==> config.mk <==
export PLATFORM = ihp-sg13g2
export DESIGN_NAME = mem_port_arbiter
export DESIGN_NICKNAME = d
export VERILOG_FILES = /design/src/rtl/mem_arb_pkg.sv /design/src/rtl/mem_arb_timeout.sv /design/src/rtl/mem_port_arbiter.sv
export SDC_FILE = /design/constraint.sdc
export NUM_CORES = 1
export LEC_CHECK = 0
export BUFFER_PORTS_ARGS = -buffer_cell sg13g2_buf_2
export CAP_MARGIN = 20
export CELL_PAD_IN_SITES_DETAIL_PLACEMENT = 1
export CELL_PAD_IN_SITES_GLOBAL_PLACEMENT = 2
export CORE_UTILIZATION = 30
export DETAILED_ROUTE_END_ITERATION = 10
export PLACE_DENSITY = 0.84
export SLEW_MARGIN = 20
export SYNTH_ARGS = -nofsm -noshare
export SYNTH_HDL_FRONTEND = slang
export SYNTH_SLANG_ARGS = --single-unit
==> constraint.sdc <==
create_clock -name clock -period 1.3 [get_ports clock]
set_input_delay 0.195 -clock clock [delete_from_list [all_inputs] [get_ports clock]]
set_output_delay 0.195 -clock clock [all_outputs]
set_load 0.1 [all_outputs]
==> src/rtl/mem_arb_pkg.sv <==
`default_nettype none
// ============================================================================
// Module      : mem_arb_pkg
// Description : Shared definitions for the memory port arbiter. Holds the
//               arbiter state encoding, the poison word returned on aborted
//               accesses, the default wait limit and the wait-counter width.
// Revision    : 1.0 - initial release
// ============================================================================
package mem_arb_pkg;

    typedef enum logic [1:0] {
        IDLE   = 2'd0,
        D_WAIT = 2'd1,
        I_WAIT = 2'd2,
        RESP   = 2'd3
    } arb_state_t;

    // Returned to the CPU in place of real data when memory never answers
    localparam logic [31:0] C_POISON          = 32'hDEADBEEF;
    localparam int          C_TIMEOUT_DEFAULT = 255;
    // Wide enough for the largest legal wait limit (65535)
    localparam int          C_CNT_W           = 16;

endpackage
`default_nettype wire

==> src/rtl/mem_arb_timeout.sv <==
`default_nettype none
// ============================================================================
// Module      : mem_arb_timeout
// Description : Wait-cycle counter for one memory access. Cleared to zero by
//               i_clr, advanced by i_en. o_expire flags the cycle in which the
//               count would reach LIMIT, i.e. the LIMIT-th unanswered cycle.
// Ports       : clk, rst_n (async, active low), i_clr, i_en, o_expire
// Revision    : 1.0 - initial release
// ============================================================================
module mem_arb_timeout
    import mem_arb_pkg::*;
#(
    parameter int LIMIT = C_TIMEOUT_DEFAULT,
    parameter int CNT_W = C_CNT_W
) (
    input  logic clk,
    input  logic rst_n,
    input  logic i_clr,
    input  logic i_en,
    output logic o_expire
);

    localparam logic [CNT_W-1:0] C_LAST = CNT_W'(LIMIT - 1);

    logic [CNT_W-1:0] r_cnt;

    assign o_expire = i_en && (r_cnt == C_LAST);

    always_ff @(posedge clk or negedge rst_n) begin
        if (!rst_n) begin
            r_cnt <= '0;
        end else if (i_clr) begin
            r_cnt <= '0;
        end else if (i_en) begin
            r_cnt <= r_cnt + 1'b1;
        end
    end

endmodule
`default_nettype wire

==> src/rtl/mem_port_arbiter.sv <==
`default_nettype none
// ============================================================================
// Module      : mem_port_arbiter
// Description : Shares a single-ported memory between the CPU data port
//               (port 0, read/write) and the instruction-fetch port (port 1,
//               read-only). Requests of one CPU cycle are served data first,
//               then fetch; stall is held until both are done, then dropped
//               for one RESP cycle. Unanswered accesses are aborted after
//               TIMEOUT wait cycles, return 32'hDEADBEEF and set timeout_err.
// Ports       : clock, reset (async, active low)
//               CRead0/CWrite0/CAddr0/CWriteData0/CReadData0 - data port
//               CRead1/CAddr1/CReadData1                     - fetch port
//               stall                                        - CPU stall
//               MRead/MWrite/MAddr/MWriteData/MReadData/MReady - memory
//               timeout_err                                  - sticky abort
// Options     : MEM_ARB_PERF_EN adds perf_stall_cycles, perf_data_grants and
//               perf_fetch_grants (32-bit, wrapping) output counters.
// Revision    : 1.0 - initial release
// ============================================================================
module mem_port_arbiter
    import mem_arb_pkg::*;
#(
    parameter int ADDR_W  = 32,
    parameter int DATA_W  = 32,
    parameter int TIMEOUT = C_TIMEOUT_DEFAULT
) (
    input  logic              clock,
    input  logic              reset,
    input  logic              CRead0,
    input  logic              CWrite0,
    input  logic [ADDR_W-1:0] CAddr0,
    input  logic [DATA_W-1:0] CWriteData0,
    output logic [DATA_W-1:0] CReadData0,
    input  logic              CRead1,
    input  logic [ADDR_W-1:0] CAddr1,
    output logic [DATA_W-1:0] CReadData1,
    output logic              stall,
    output logic              MRead,
    output logic              MWrite,
    output logic [ADDR_W-1:0] MAddr,
    output logic [DATA_W-1:0] MWriteData,
    input  logic [DATA_W-1:0] MReadData,
    input  logic              MReady,
    output logic              timeout_err
`ifdef MEM_ARB_PERF_EN
    ,
    output logic [31:0]       perf_stall_cycles,
    output logic [31:0]       perf_data_grants,
    output logic [31:0]       perf_fetch_grants
`endif
);

    localparam logic [DATA_W-1:0] C_POISON_W = DATA_W'(C_POISON);

    arb_state_t        r_state;
    arb_state_t        w_state_nxt;
    logic [ADDR_W-1:0] r_addr;
    logic [DATA_W-1:0] r_wdata;
    logic              r_op_write;
    logic              r_d_done;
    logic              r_i_done;

    logic w_data_req;
    logic w_in_wait;
    logic w_cnt_en;
    logic w_cnt_clr;
    logic w_expire;
    logic w_done;

    assign w_data_req = CRead0 | CWrite0;
    assign w_in_wait  = (r_state == D_WAIT) || (r_state == I_WAIT);
    assign w_cnt_en   = w_in_wait && !MReady;
    // A ready or aborted access leaves its wait state, so clearing on
    // completion leaves the counter at zero for the next wait state.
    assign w_done     = w_in_wait && (MReady || w_expire);
    assign w_cnt_clr  = !w_in_wait || w_done;
    assign MWriteData = r_wdata;

    mem_arb_timeout #(
        .LIMIT (TIMEOUT),
        .CNT_W (C_CNT_W)
    ) u_timeout (
        .clk      (clock),
        .rst_n    (reset),
        .i_clr    (w_cnt_clr),
        .i_en     (w_cnt_en),
        .o_expire (w_expire)
    );

    always_comb begin
        w_state_nxt = r_state;
        stall       = 1'b0;
        MRead       = 1'b0;
        MWrite      = 1'b0;
        MAddr       = '0;
        case (r_state)
            IDLE: begin
                // Gated by reset so the CPU is released while reset is held
                stall = reset && (w_data_req || CRead1);
                if (w_data_req && !r_d_done) begin
                    w_state_nxt = D_WAIT;
                end else if (CRead1 && !r_i_done) begin
                    w_state_nxt = I_WAIT;
                end
            end
            D_WAIT: begin
                stall  = 1'b1;
                MWrite = r_op_write;
                MRead  = !r_op_write;
                MAddr  = r_addr;
                if (w_done) begin
                    w_state_nxt = (CRead1 && !r_i_done) ? I_WAIT : RESP;
                end
            end
            I_WAIT: begin
                stall = 1'b1;
                MRead = 1'b1;
                MAddr = CAddr1;
                if (w_done) begin
                    w_state_nxt = RESP;
                end
            end
            RESP: begin
                w_state_nxt = IDLE;
            end
            default: begin
                w_state_nxt = IDLE;
            end
        endcase
    end

    always_ff @(posedge clock or negedge reset) begin
        if (!reset) begin
            r_state     <= IDLE;
            r_addr      <= '0;
            r_wdata     <= '0;
            r_op_write  <= 1'b0;
            r_d_done    <= 1'b0;
            r_i_done    <= 1'b0;
            CReadData0  <= '0;
            CReadData1  <= '0;
            timeout_err <= 1'b0;
        end else begin
            r_state <= w_state_nxt;
            if ((r_state == IDLE) && w_data_req) begin
                r_addr     <= CAddr0;
                r_wdata    <= CWriteData0;
                // Write takes priority over a simultaneous read
                r_op_write <= CWrite0;
            end
            if ((r_state == D_WAIT) && w_done) begin
                r_d_done <= 1'b1;
                if (MReady) begin
                    if (!r_op_write) begin
                        CReadData0 <= MReadData;
                    end
                end else begin
                    CReadData0  <= C_POISON_W;
                    timeout_err <= 1'b1;
                end
            end
            if ((r_state == I_WAIT) && w_done) begin
                r_i_done <= 1'b1;
                if (MReady) begin
                    CReadData1 <= MReadData;
                end else begin
                    CReadData1  <= C_POISON_W;
                    timeout_err <= 1'b1;
                end
            end
            if (r_state == RESP) begin
                r_d_done <= 1'b0;
                r_i_done <= 1'b0;
            end
        end
    end

`ifdef MEM_ARB_PERF_EN
    always_ff @(posedge clock or negedge reset) begin
        if (!reset) begin
            perf_stall_cycles <= '0;
            perf_data_grants  <= '0;
            perf_fetch_grants <= '0;
        end else begin
            if (stall) begin
                perf_stall_cycles <= perf_stall_cycles + 32'd1;
            end
            if ((w_state_nxt == D_WAIT) && (r_state != D_WAIT)) begin
                perf_data_grants <= perf_data_grants + 32'd1;
            end
            if ((w_state_nxt == I_WAIT) && (r_state != I_WAIT)) begin
                perf_fetch_grants <= perf_fetch_grants + 32'd1;
            end
        end
    end
`endif

endmodule
`default_nettype wire

Word-level counts from Yosys, hierarchy flattened --
Cells that the tools add are included.
Storage, ports and cells: bits in registers 150, bits of input ports 134, word-level logic and storage cells 68
Operators by class: add/subtract/negate cells 1, equal/unequal tests 8, mux-type cells 23, bitwise gates (word level) 1, reductions and logical operators 25
Operator list (count):
- 32-bit two-way mux | 3
- 32-bit case mux with 2 select lines | 1
- 16-bit two-way mux | 2
- 16-bit by 1-bit adder with 16-bit output (second input constant) | 1
- 16-bit by 8-bit == test with 1-bit output (second input constant) | 1
- 1-bit two-way mux | 10
- 1-bit logical AND | 9
- 2-bit two-way mux | 4
- 2-bit case mux with 4 select lines | 1
- 2-bit inequality test (second input constant) | 3
- 2-bit nonzero test | 3
- 1-bit zero test | 5
- 2-bit == test (second input constant) | 2
- 1-bit logical OR | 4
- 1-bit case mux with 2 select lines | 2
- 3-bit inequality test (second input constant) | 1
- 3-bit AND reduction | 1
- 2-bit by 1-bit == test with 1-bit output (second input constant) | 1
- 2-bit zero test | 1
- 2-bit AND reduction | 1
- 2-bit OR reduction | 1
- 1-bit OR | 1

Depth between registers and ports, before layout --
Gate-level depths: netlist of run 1.
depth in word-level cells 10, depth in mapped cells 8

Cells and area by module --
Synthesis of run 1 repeated with hierarchy kept, for this count alone.
Second synthesis, totals: cell total of the unflattened synthesis 588, area total of the unflattened synthesis 12183.4 um^2
By module, submodules not included:
- mem_port_arbiter | instances 1, cells an instance 493, area an instance 10579.4 um^2, seq. area each 6564.5 um^2
- mem_arb_timeout | instances 1, cells an instance 95, area an instance 1603.9 um^2, seq. area each 783.8 um^2

Least setup slack after synthesis of run 1 --
No wires, ideal clock.
path kind reg2out, from reg r_state[0], to out MAddr[10], arrival 1.200 ns, data required time 1.105 ns, path slack -0.095 ns, cell stages (with the launch flop) 8, buffers on the path 4, path through dfrbpq_1 > buf_2 > nor2b_1 > buf_2 > buf_2 > buf_1 > a22oi_1 > inv_1
On the way: longest elaborated chain between the ends 2
Ends and longest elaborated chain:
- from (decl) | RTL line mem_port_arbiter.sv:55 | arb_state_t r_state;
- from (signal assigned) | RTL line mem_port_arbiter.sv:144 | r_state <= w_state_nxt;
- 2-bit == test or 2-bit by 1-bit == test with 1-bit output (tied branches) | RTL line mem_port_arbiter.sv:96 | case (r_state)
- 32-bit case mux with 2 select lines (*) | RTL line mem_port_arbiter.sv:96
- to (decl) | RTL line mem_port_arbiter.sv:40 | output logic [ADDR_W-1:0] MAddr,
Mark *: on every way between the ends. The rest lies on a longest branch, timed or not.

Worst setup path after layout of run 1 --
from reg r_state[0], to out MAddr[30]
The elaborated chain is that of the path after synthesis.

==> impl_metrics.yaml, run 1 <==
run_status:
  status: "finished with violations"
  violations: "max-fanout violations, negative setup slack"
yosys:
  synth_warnings: 1
  netlist_top_cells_count: "dfrbpq_1 (150), inv_1 (96), mux2_1 (64)"
  yosysTopAreaCell: "dfrbpq_1"
  ys_seq_elements: 150
  netlist_area_um2: 12700
  synth_nets: 828
  synth_top_area_share_pct: 57.7
  synthCells: 694
  synth_area_leaders: "dfrbpq_1 (58%), mux2_1 (9.1%), inv_1 (4.1%), a21oi_1 (3.7%), o21ai_1 (3.3%)"
  synth_cell_type_count: 28
  synth_most_common_cell: "dfrbpq_1"
  ys.flop_type: "dfrbpq_1"
  syn_area_per_cell_um2: 18.4
  seq_area_frac_synth_pct: 57.7
global_routing:
  grt_antenna_before_repair: 0
  metal2_usage_pct: 21.8
  grt.total_usage_pct: 8.24
  use_metal4_pct: 0.0451
  grt_busiest_layer: "Metal2"
  grt_overflow: 0
  grt_max_degree: 17
  grtUsagemetal3_pct: 12.1
  grt_pass1_vias: 7056
  grt_first_pass_wirelength_mm: 54.3
clocking:
  root_buffer: "buf_8"
  cts_sinks: 150
  clock_path_buffers: 3
  h-tree-depth: 5
  insertion_delay_ns: 0.37
  cts_tree: "built"
  clk_pin_slew_ns: 0.03
  cts_made_buffers: 49
floorplanning:
  initial_core_util_pct: 30.4
  tap_cells: 0
  die_x_um: 241
  io_pins: 266
  fp.dieH_um: 241
  core_um2: 41900
  fp-row-count: 54
  dieArea_um2: 58100
cells_and_area:
  fin_nets: 1285
  final_cells: 1159
  antenna_cells: 0
  n_fill_cell: 2710
  drive_gt1_share_pct: 36.4
  area_growth_pct: 57.9
routing:
  ant_nets: 0
  drtIter0Drc: 343
  drt-pass1-iter-count: 4
  wirelength_mm: 38.3
  post-route-drc-count: 0
  wire_per_inst_um: 33.1
  num_vias: 6746
  drt-vias-per-instance: 5.82
worst_setup_path:
  cpPeakStageDelay_ns: 0.19
  path_class: "register to primary output"
  path_buf_inv: 4
  crit_path_start_kind: "register"
  crit_family: "buffers and inverters"
  crit_chain: "nor2b_2, buf_8, buf_2, a22oi_1, inv_2, buf_16"
  cp-end-kind: "primary output"
  cp_slowest_cell: "dfrbpq_2"
  cp_max_fo: 8
  cp.required_ns: 1.11
  critPathArrivalTime_ns: 1.18
sta:
  drv_fanout: 1
  finalSetupViolations: 32
  rsz0062_at_grt: "true"
  fmax_mhz: 729
  finalHoldViolCount: 0
  setup_ws_ns: -0.0720
  final.min_clock_period_ns: 1.37
  slew_headroom_pct: 90.2
  finClkSkew_ns: 0.00437
  slew_violations: 0
  fin_crit_sh_pct: 106
  tightestPinTransition_ns: 0.245
pwr:
  p_per_area_nw_per_um2: 1490
  p_leak_nw: 1460
  ir_drop_uv: 20700
  total_power_mw: 29.9
placed_design:
  io_buffers: 265
  dp_slack_ns: 0.0217
  dp_hpwl_mm: 28.8
  dp_cells: 1023
  gp_congestion: 0.530
worst_hold_path:
  hp-class: "input pin to register"
flow_run:
  drv_cap: 0
[placed cells by master (no fill, tap or decap), drive strengths merged]
| cell type | count |
|---|---|
| nand3 | 7 |
| xnor2 | 8 |
| a22oi | 33 |
| buf | 454 |
| nand2 | 51 |
| o21ai | 47 |
| nand2b | 3 |
| or2 | 1 |
| nor3 | 6 |
| nand4 | 13 |
| inv | 106 |
| mux2 | 64 |
| xor2 | 6 |
| a221oi | 25 |
| nor4 | 5 |
| a21o | 19 |
| nor2 | 42 |
| and4 | 2 |
| nor2b | 5 |
| and2 | 3 |
| or4 | 1 |
| dfrbpq | 150 |
| a21oi | 53 |
| dlygate4sd3 | 55 |
[through the flow]
step	cell area (µm²)	TNS (ns)	hold WS (ns)	util, %
2_1_floorplan	12800	0	0.276	-
4_1_cts	19300	-1.81	0.0000563	46.0
3_5_place_dp	16900	0	0.279	40.4
3_3_place_gp	16900	0	0.274	40.4
6_report	20100	-0.947	0.0234	48.0
5_1_grt	20100	-5.36	-0.00192	48.0
[logic make-up after synthesis]
group | Yosys count | share of synthesized area, %
and+or+nand+nor | 139 | 9.04
muxes | 64 | 9.11
xor gates and xnor gates | 14 | 1.59
AOI/OAI and AO/OA | 177 | 14.7
buffers and inverters | 150 | 7.87
DFF | 150 | 57.7
[metal layers]
metal | wire, µm | vias up
Metal2 | 22200 | 3225
Metal3 | 15300 | 102
Metal5 | 0 | -
Metal1 | - | 3419
Metal4 | 796 | 0
[state kept, by name, summed over array words and instances (netlist names)]
register and count:
timeout_err 1, r_i_done 1, r_d_done 1, r_state 2
CReadData0 32, MWriteData 32, r_addr 32, CReadData1 32
u_timeout.r_cnt 16, r_op_write 1
[area by class of cell]
type | count | area (µm²) | area share (%)
repair buffers | 460 | 6140 | 30.5
clock inverters | 10 | 54.4 | 0.271
inverters | 96 | 581 | 2.89
clock buffers | 49 | 1500 | 7.48
multi-input cells | 394 | 4480 | 22.3
flip-flops and latches | 150 | 7360 | 36.6
[path summary, 6_finish.rpt]
kind / from / endpoint / slack, ns / cells after the start
setup reg to reg: u_timeout.r_cnt[7] / CReadData0[28] / 0.02 / 6
setup / recovery: r_state[0] / MAddr[30] / -0.07 / 6
max in group asynchronous: reset / r_addr[4] / 0.67 / 4
hold reg to reg: timeout_err / timeout_err / 0.29 / 1
hold / removal: CWriteData0[3] / MWriteData[3] / 0.02 / 2
min in group asynchronous: reset / MWriteData[30] / 0.17 / 2
[repair_timing]
action | CTS | global route
pin swaps | 21 | 33
hold endpoints to repair | 30 | 25
setup endpoints to repair | 35 | 96
hold buffers | 30 | 25
setup buffers | 12 | 12
gates resized for setup | 44 | 52
[power breakdown]
group	total, mW	switching, mW	internal [mW]
Clock	5.32	1.65	3.67
Sequential	9.52	0.764	8.76
Combinational	15.1	9.62	5.48
Total	29.9	12.0	17.9
Note: power is estimated with default switching activity, not from simulation.
==> inputs of run 2 (changes only) <==
--- a/config.mk
+++ b/config.mk
@@ -11,6 +11,7 @@
 export CELL_PAD_IN_SITES_GLOBAL_PLACEMENT = 2
 export CORE_UTILIZATION = 30
 export DETAILED_ROUTE_END_ITERATION = 10
+export HOLD_SLACK_MARGIN = 0.03
 export PLACE_DENSITY = 0.84
 export SLEW_MARGIN = 20
 export SYNTH_ARGS = -nofsm -noshare
==> impl_metrics.yaml, run 2 (same netlist as run 1, synthesis figures left out) <==
worst_setup_path:
  crit_path_start_kind: "register"
  cp.required_ns: 1.11
  cp-end-kind: "primary output"
  path_class: "register to primary output"
  critPathArrivalTime_ns: 1.19
  cp_max_fo: 8
routing:
  wire_per_inst_um: 32.9
  drt-pass1-iter-count: 4
  drt-vias-per-instance: 5.75
  wirelength_mm: 38.9
  post-route-drc-count: 0
  ant_nets: 0
  drtIter0Drc: 327
  num_vias: 6813
global_routing:
  use_metal4_pct: 0.105
  grt_busiest_layer: "Metal2"
  grt_pass1_vias: 7302
  grt_first_pass_wirelength_mm: 56.5
  grt_antenna_before_repair: 0
  metal2_usage_pct: 23.1
  grt.total_usage_pct: 8.56
  grt_overflow: 0
  grtUsagemetal3_pct: 12.2
  grt_max_degree: 17
clocking:
  clk_pin_slew_ns: 0.03
  cts_tree: "built"
  insertion_delay_ns: 0.37
  h-tree-depth: 5
  cts_made_buffers: 49
  root_buffer: "buf_8"
  clock_path_buffers: 3
  cts_sinks: 150
run_status:
  status: "finished with violations"
  violations: "max-fanout violations, negative setup slack"
cells_and_area:
  fin_nets: 1311
  layout_common_cells: "buf_2 (246), dfrbpq_1 (144), buf_1 (92), dlygate4sd3_1 (81), inv_1 (74)"
  antenna_cells: 0
  drive_gt1_share_pct: 35.5
  final_area_um2: 20600
  area_growth_pct: 61.6
  final_common_cell: "buf_2"
sta:
  hold_ws_ns: 0.0610
  slew_violations: 0
  fmax_mhz: 724
  final.min_clock_period_ns: 1.38
  finClkSkew_ns: 0.00616
  slew_headroom_pct: 90.2
  rsz0062_at_grt: "true"
  tightestPinTransition_ns: 0.245
  setup_ws_ns: -0.0814
  finalHoldViolCount: 0
  finalSetupViolations: 34
  fin_crit_sh_pct: 106
  drv_fanout: 1
floorplanning:
  die_x_um: 241
  dieArea_um2: 58100
  core_um2: 41900
  tap_cells: 0
  io_pins: 266
  fp-row-count: 54
  fp.dieH_um: 241
  initial_core_util_pct: 30.4
placed_design:
  dp_hpwl_mm: 28.8
  dpl_cell_area_um2: 16900
  gp_congestion: 0.530
  io_buffers: 265
flow_run:
  drv_cap: 0
pwr:
  p_leak_nw: 1440
  ir_drop_uv: 16200
  total_power_mw: 30.1
  p_per_area_nw_per_um2: 1460
worst_hold_path:
  hp-class: "input pin to register"
run 2: changes by cell type in the layout (fill, tap and decap cells not counted), sizes merged:
cell | previous run | this run
dlygate4sd3 | 55 | 81
run 2: path summary, 6_finish.rpt:
kind,start,to,depth (start not counted),slack [ns]
worst max-delay path,r_state[0],MAddr[10],6,-0.08
worst min-delay path,MReadData[16],CReadData1[16],3,0.06
worst max register to register,u_timeout.r_cnt[7],CReadData0[28],6,0.01
worst min register to register,timeout_err,timeout_err,1,0.29
max in group asynchronous,reset,r_addr[4],4,0.64
min in group asynchronous,reset,MWriteData[30],2,0.17
run 2: layout make-up:
class / count / area, µm²
clock buffer: 49 / 1500
clock inverter: 10 / 54.4
fill: 2677 / 21300
inverter: 96 / 581
multi-input combinational: 394 / 4480
sequential: 150 / 7360
timing repair buffer: 486 / 6620
run 2: critical path: stages, from the launching register on:
cell and delay (ns):
dfrbpq_2 0.19, nor2b_2 0.14, buf_8 0.12, buf_8 0.09
a22oi_1 0.10, inv_2 0.08, buf_16 0.10
run 2: where the power goes:
part	switching [mW]	total (mW)	internal [mW]
Clock	1.66	5.33	3.67
Combinational	9.67	15.3	5.58
Sequential	0.766	9.52	8.76
run 2: routing by layer:
layer	up-vias	routed length (µm)
Metal1	3477	-
Metal2	3258	23200
Metal3	78	15400
Metal4	0	359
Metal5	-	0
run 2: timing repair:
| item | 4_1_cts | 5_1_grt |
|---|---|---|
| endpoints found under the hold margin | 83 | 0 |
| setup buffers | 12 | 12 |
| pin swaps | 21 | 36 |
| endpoints found under the setup margin | 35 | 96 |
| resized for setup | 44 | 53 |
| hold buffers | 81 | 0 |
run 2: stage by stage:
step / std cells / utilization, % / setup slack (ns) / TNS [ns]
floorplan: 694 / - / 0.0226 / 0
global placement: 1023 / 40.4 / 0.0729 / 0
detailed placement: 1023 / 40.4 / 0.0217 / 0
CTS: 1174 / 48.0 / -0.0753 / -1.81
global route: 1185 / 49.1 / -0.178 / -5.30
finish: 1185 / 49.1 / -0.0814 / -1.12
==> inputs of run 3 (changes only) <==
--- a/config.mk
+++ b/config.mk
@@ -9,10 +9,12 @@
 export CAP_MARGIN = 20
 export CELL_PAD_IN_SITES_DETAIL_PLACEMENT = 1
 export CELL_PAD_IN_SITES_GLOBAL_PLACEMENT = 2
+export CORE_MARGIN = 25
 export CORE_UTILIZATION = 30
 export DETAILED_ROUTE_END_ITERATION = 10
 export HOLD_SLACK_MARGIN = 0.03
 export PLACE_DENSITY = 0.84
+export RECOVER_POWER = 25
 export SLEW_MARGIN = 20
 export SYNTH_ARGS = -nofsm -noshare
 export SYNTH_HDL_FRONTEND = slang
==> impl_metrics.yaml, run 3 (same netlist as run 1, synthesis figures left out) <==
floorplanning:
  die_x_um: 256
  io_pins: 266
  core_um2: 41900
  fp.dieH_um: 256
  initial_core_util_pct: 30.4
  dieArea_um2: 65600
  tap_cells: 0
  fp-row-count: 54
pwr:
  ir_drop_uv: 19200
  p_leak_nw: 1450
  p_per_area_nw_per_um2: 1490
sta:
  slew_violations: 0
  fmax_mhz: 716
  fin_crit_sh_pct: 107
  rsz0062_at_grt: "true"
  setup_ws_ns: -0.0965
  tns_ns: -1.50
  drv_fanout: 1
  final.min_clock_period_ns: 1.40
  finalHoldViolCount: 0
  tightestPinTransition_ns: 0.301
  finalSetupViolations: 34
  finClkSkew_ns: 0.00957
  slew_headroom_pct: 88.0
placed_design:
  io_buffers: 265
  gp_congestion: 0.570
  dp_hpwl_mm: 30.3
routing:
  drtIter0Drc: 343
  ant_nets: 0
  num_vias: 6807
  drt-vias-per-instance: 5.78
  wire_per_inst_um: 35.2
  wirelength_mm: 41.4
  post-route-drc-count: 0
  drt-pass1-iter-count: 4
worst_setup_path:
  r2r_start: "u_timeout.r_cnt[6]"
  path_class: "register to primary output"
  cp-end-kind: "primary output"
  cp.required_ns: 1.11
  critPathCapture: "MAddr[26]"
  cp_max_fo: 7
  cp-startpoint: "r_state[1]"
  crit_path_start_kind: "register"
  reg2reg_depth: 6
  reg2reg_slack_ns: 0
  critPathArrivalTime_ns: 1.20
  r2r-end: "CReadData0[3]"
cells_and_area:
  layout_common_cells: "buf_2 (254), dfrbpq_1 (147), buf_1 (85), dlygate4sd3_1 (75), inv_1 (74)"
  final_common_cell: "buf_2"
  fin_nets: 1304
  drive_gt1_share_pct: 35.2
  utilization_pct: 48.5
  antenna_cells: 0
  area_growth_pct: 59.7
run_status:
  status: "finished with violations"
  violations: "max-fanout violations, negative setup slack"
clocking:
  cts_tree: "built"
  clk_pin_slew_ns: 0.03
  clock_path_buffers: 3
  root_buffer: "buf_8"
  cts_made_buffers: 49
  cts_sinks: 150
  insertion_delay_ns: 0.37
  h-tree-depth: 5
global_routing:
  grt_first_pass_wirelength_mm: 60.3
  grt_pass1_vias: 7387
  grt_antenna_before_repair: 0
  grt.total_usage_pct: 8.29
  grt_max_degree: 17
  grt_overflow: 0
worst_hold_path:
  hp-start: "MReadData[11]"
  hp-class: "input pin to register"
flow_run:
  drv_cap: 0
[run 3: cell count changes in the layout (fill, tap and decap cells not counted), moves of 4 or more]
cell           delta
a21oi_1          +10
a21oi_2          -10
buf_1             -7
buf_16            -5
buf_2             +8
buf_4             -4
buf_8             +7
dlygate4sd3_1     -6
[run 3: worst min path at each step]
stage | depth (start not counted) | endpoint | slack (ns)
finish | 3 | CReadData1[11] | 0.05
global route | 3 | CReadData1[10] | 0.03
CTS | 3 | CReadData1[11] | 0.03
detailed placement | 1 | timeout_err | 0.29
global placement | 1 | timeout_err | 0.28
floorplan | 2 | r_i_done | 0.28
[run 3: per-stage QoR]
step                      instance area [µm²]  std cells  power [mW]  worst slack [ns]  hold WS, ns
after global routing                    20400       1178        31.4            -0.180       0.0315
after floorplan                         12800        694        18.6            0.0226        0.276
after global placement                  17000       1020        23.8            0.0527        0.277
after CTS                               20200       1169        30.1           -0.0841       0.0301
after detailed placement                17000       1020        24.0            0.0283        0.288
final                                   20400       1178        30.3           -0.0965       0.0464
[run 3: worst max-delay path: stages (launching register included)]
cell	delay [ns]
dfrbpq_2	0.18
buf_1	0.07
nor2b_2	0.09
buf_8	0.12
buf_16	0.08
a22oi_1	0.11
inv_2	0.08
buf_16	0.10
[run 3: timing repair]
action                                 in CTS  in global routing
resized for setup                          47                 19
pin swaps                                  30                 20
hold buffers                               75                  0
endpoints found under the hold margin      75                  0
setup buffers                              15                 10
setup endpoints to repair                  36                 78
[run 3: final cells by class]
type / instances / area, µm²
flip-flops and latches: 150 / 7350
multi-input cells: 394 / 4430
fillers: 2700 / 21600
clock buffers: 49 / 1500
repair buffers: 479 / 6430
clock inverters: 10 / 54.4
inverters: 96 / 581
[run 3: power breakdown]
part / switching [mW] / internal (mW) / total, mW
Sequential: 0.759 / 8.75 / 9.51
Clock: 1.68 / 3.67 / 5.35
Combinational: 9.74 / 5.66 / 15.4
[run 3: per-layer routing]
layer	wire length [µm]	up-vias	global-route usage [%]
Metal3	16200	73	11.5
Metal2	24500	3282	22.9
Metal4	739	0	0.0530
Metal5	0	-	0
Metal1	-	3452	-
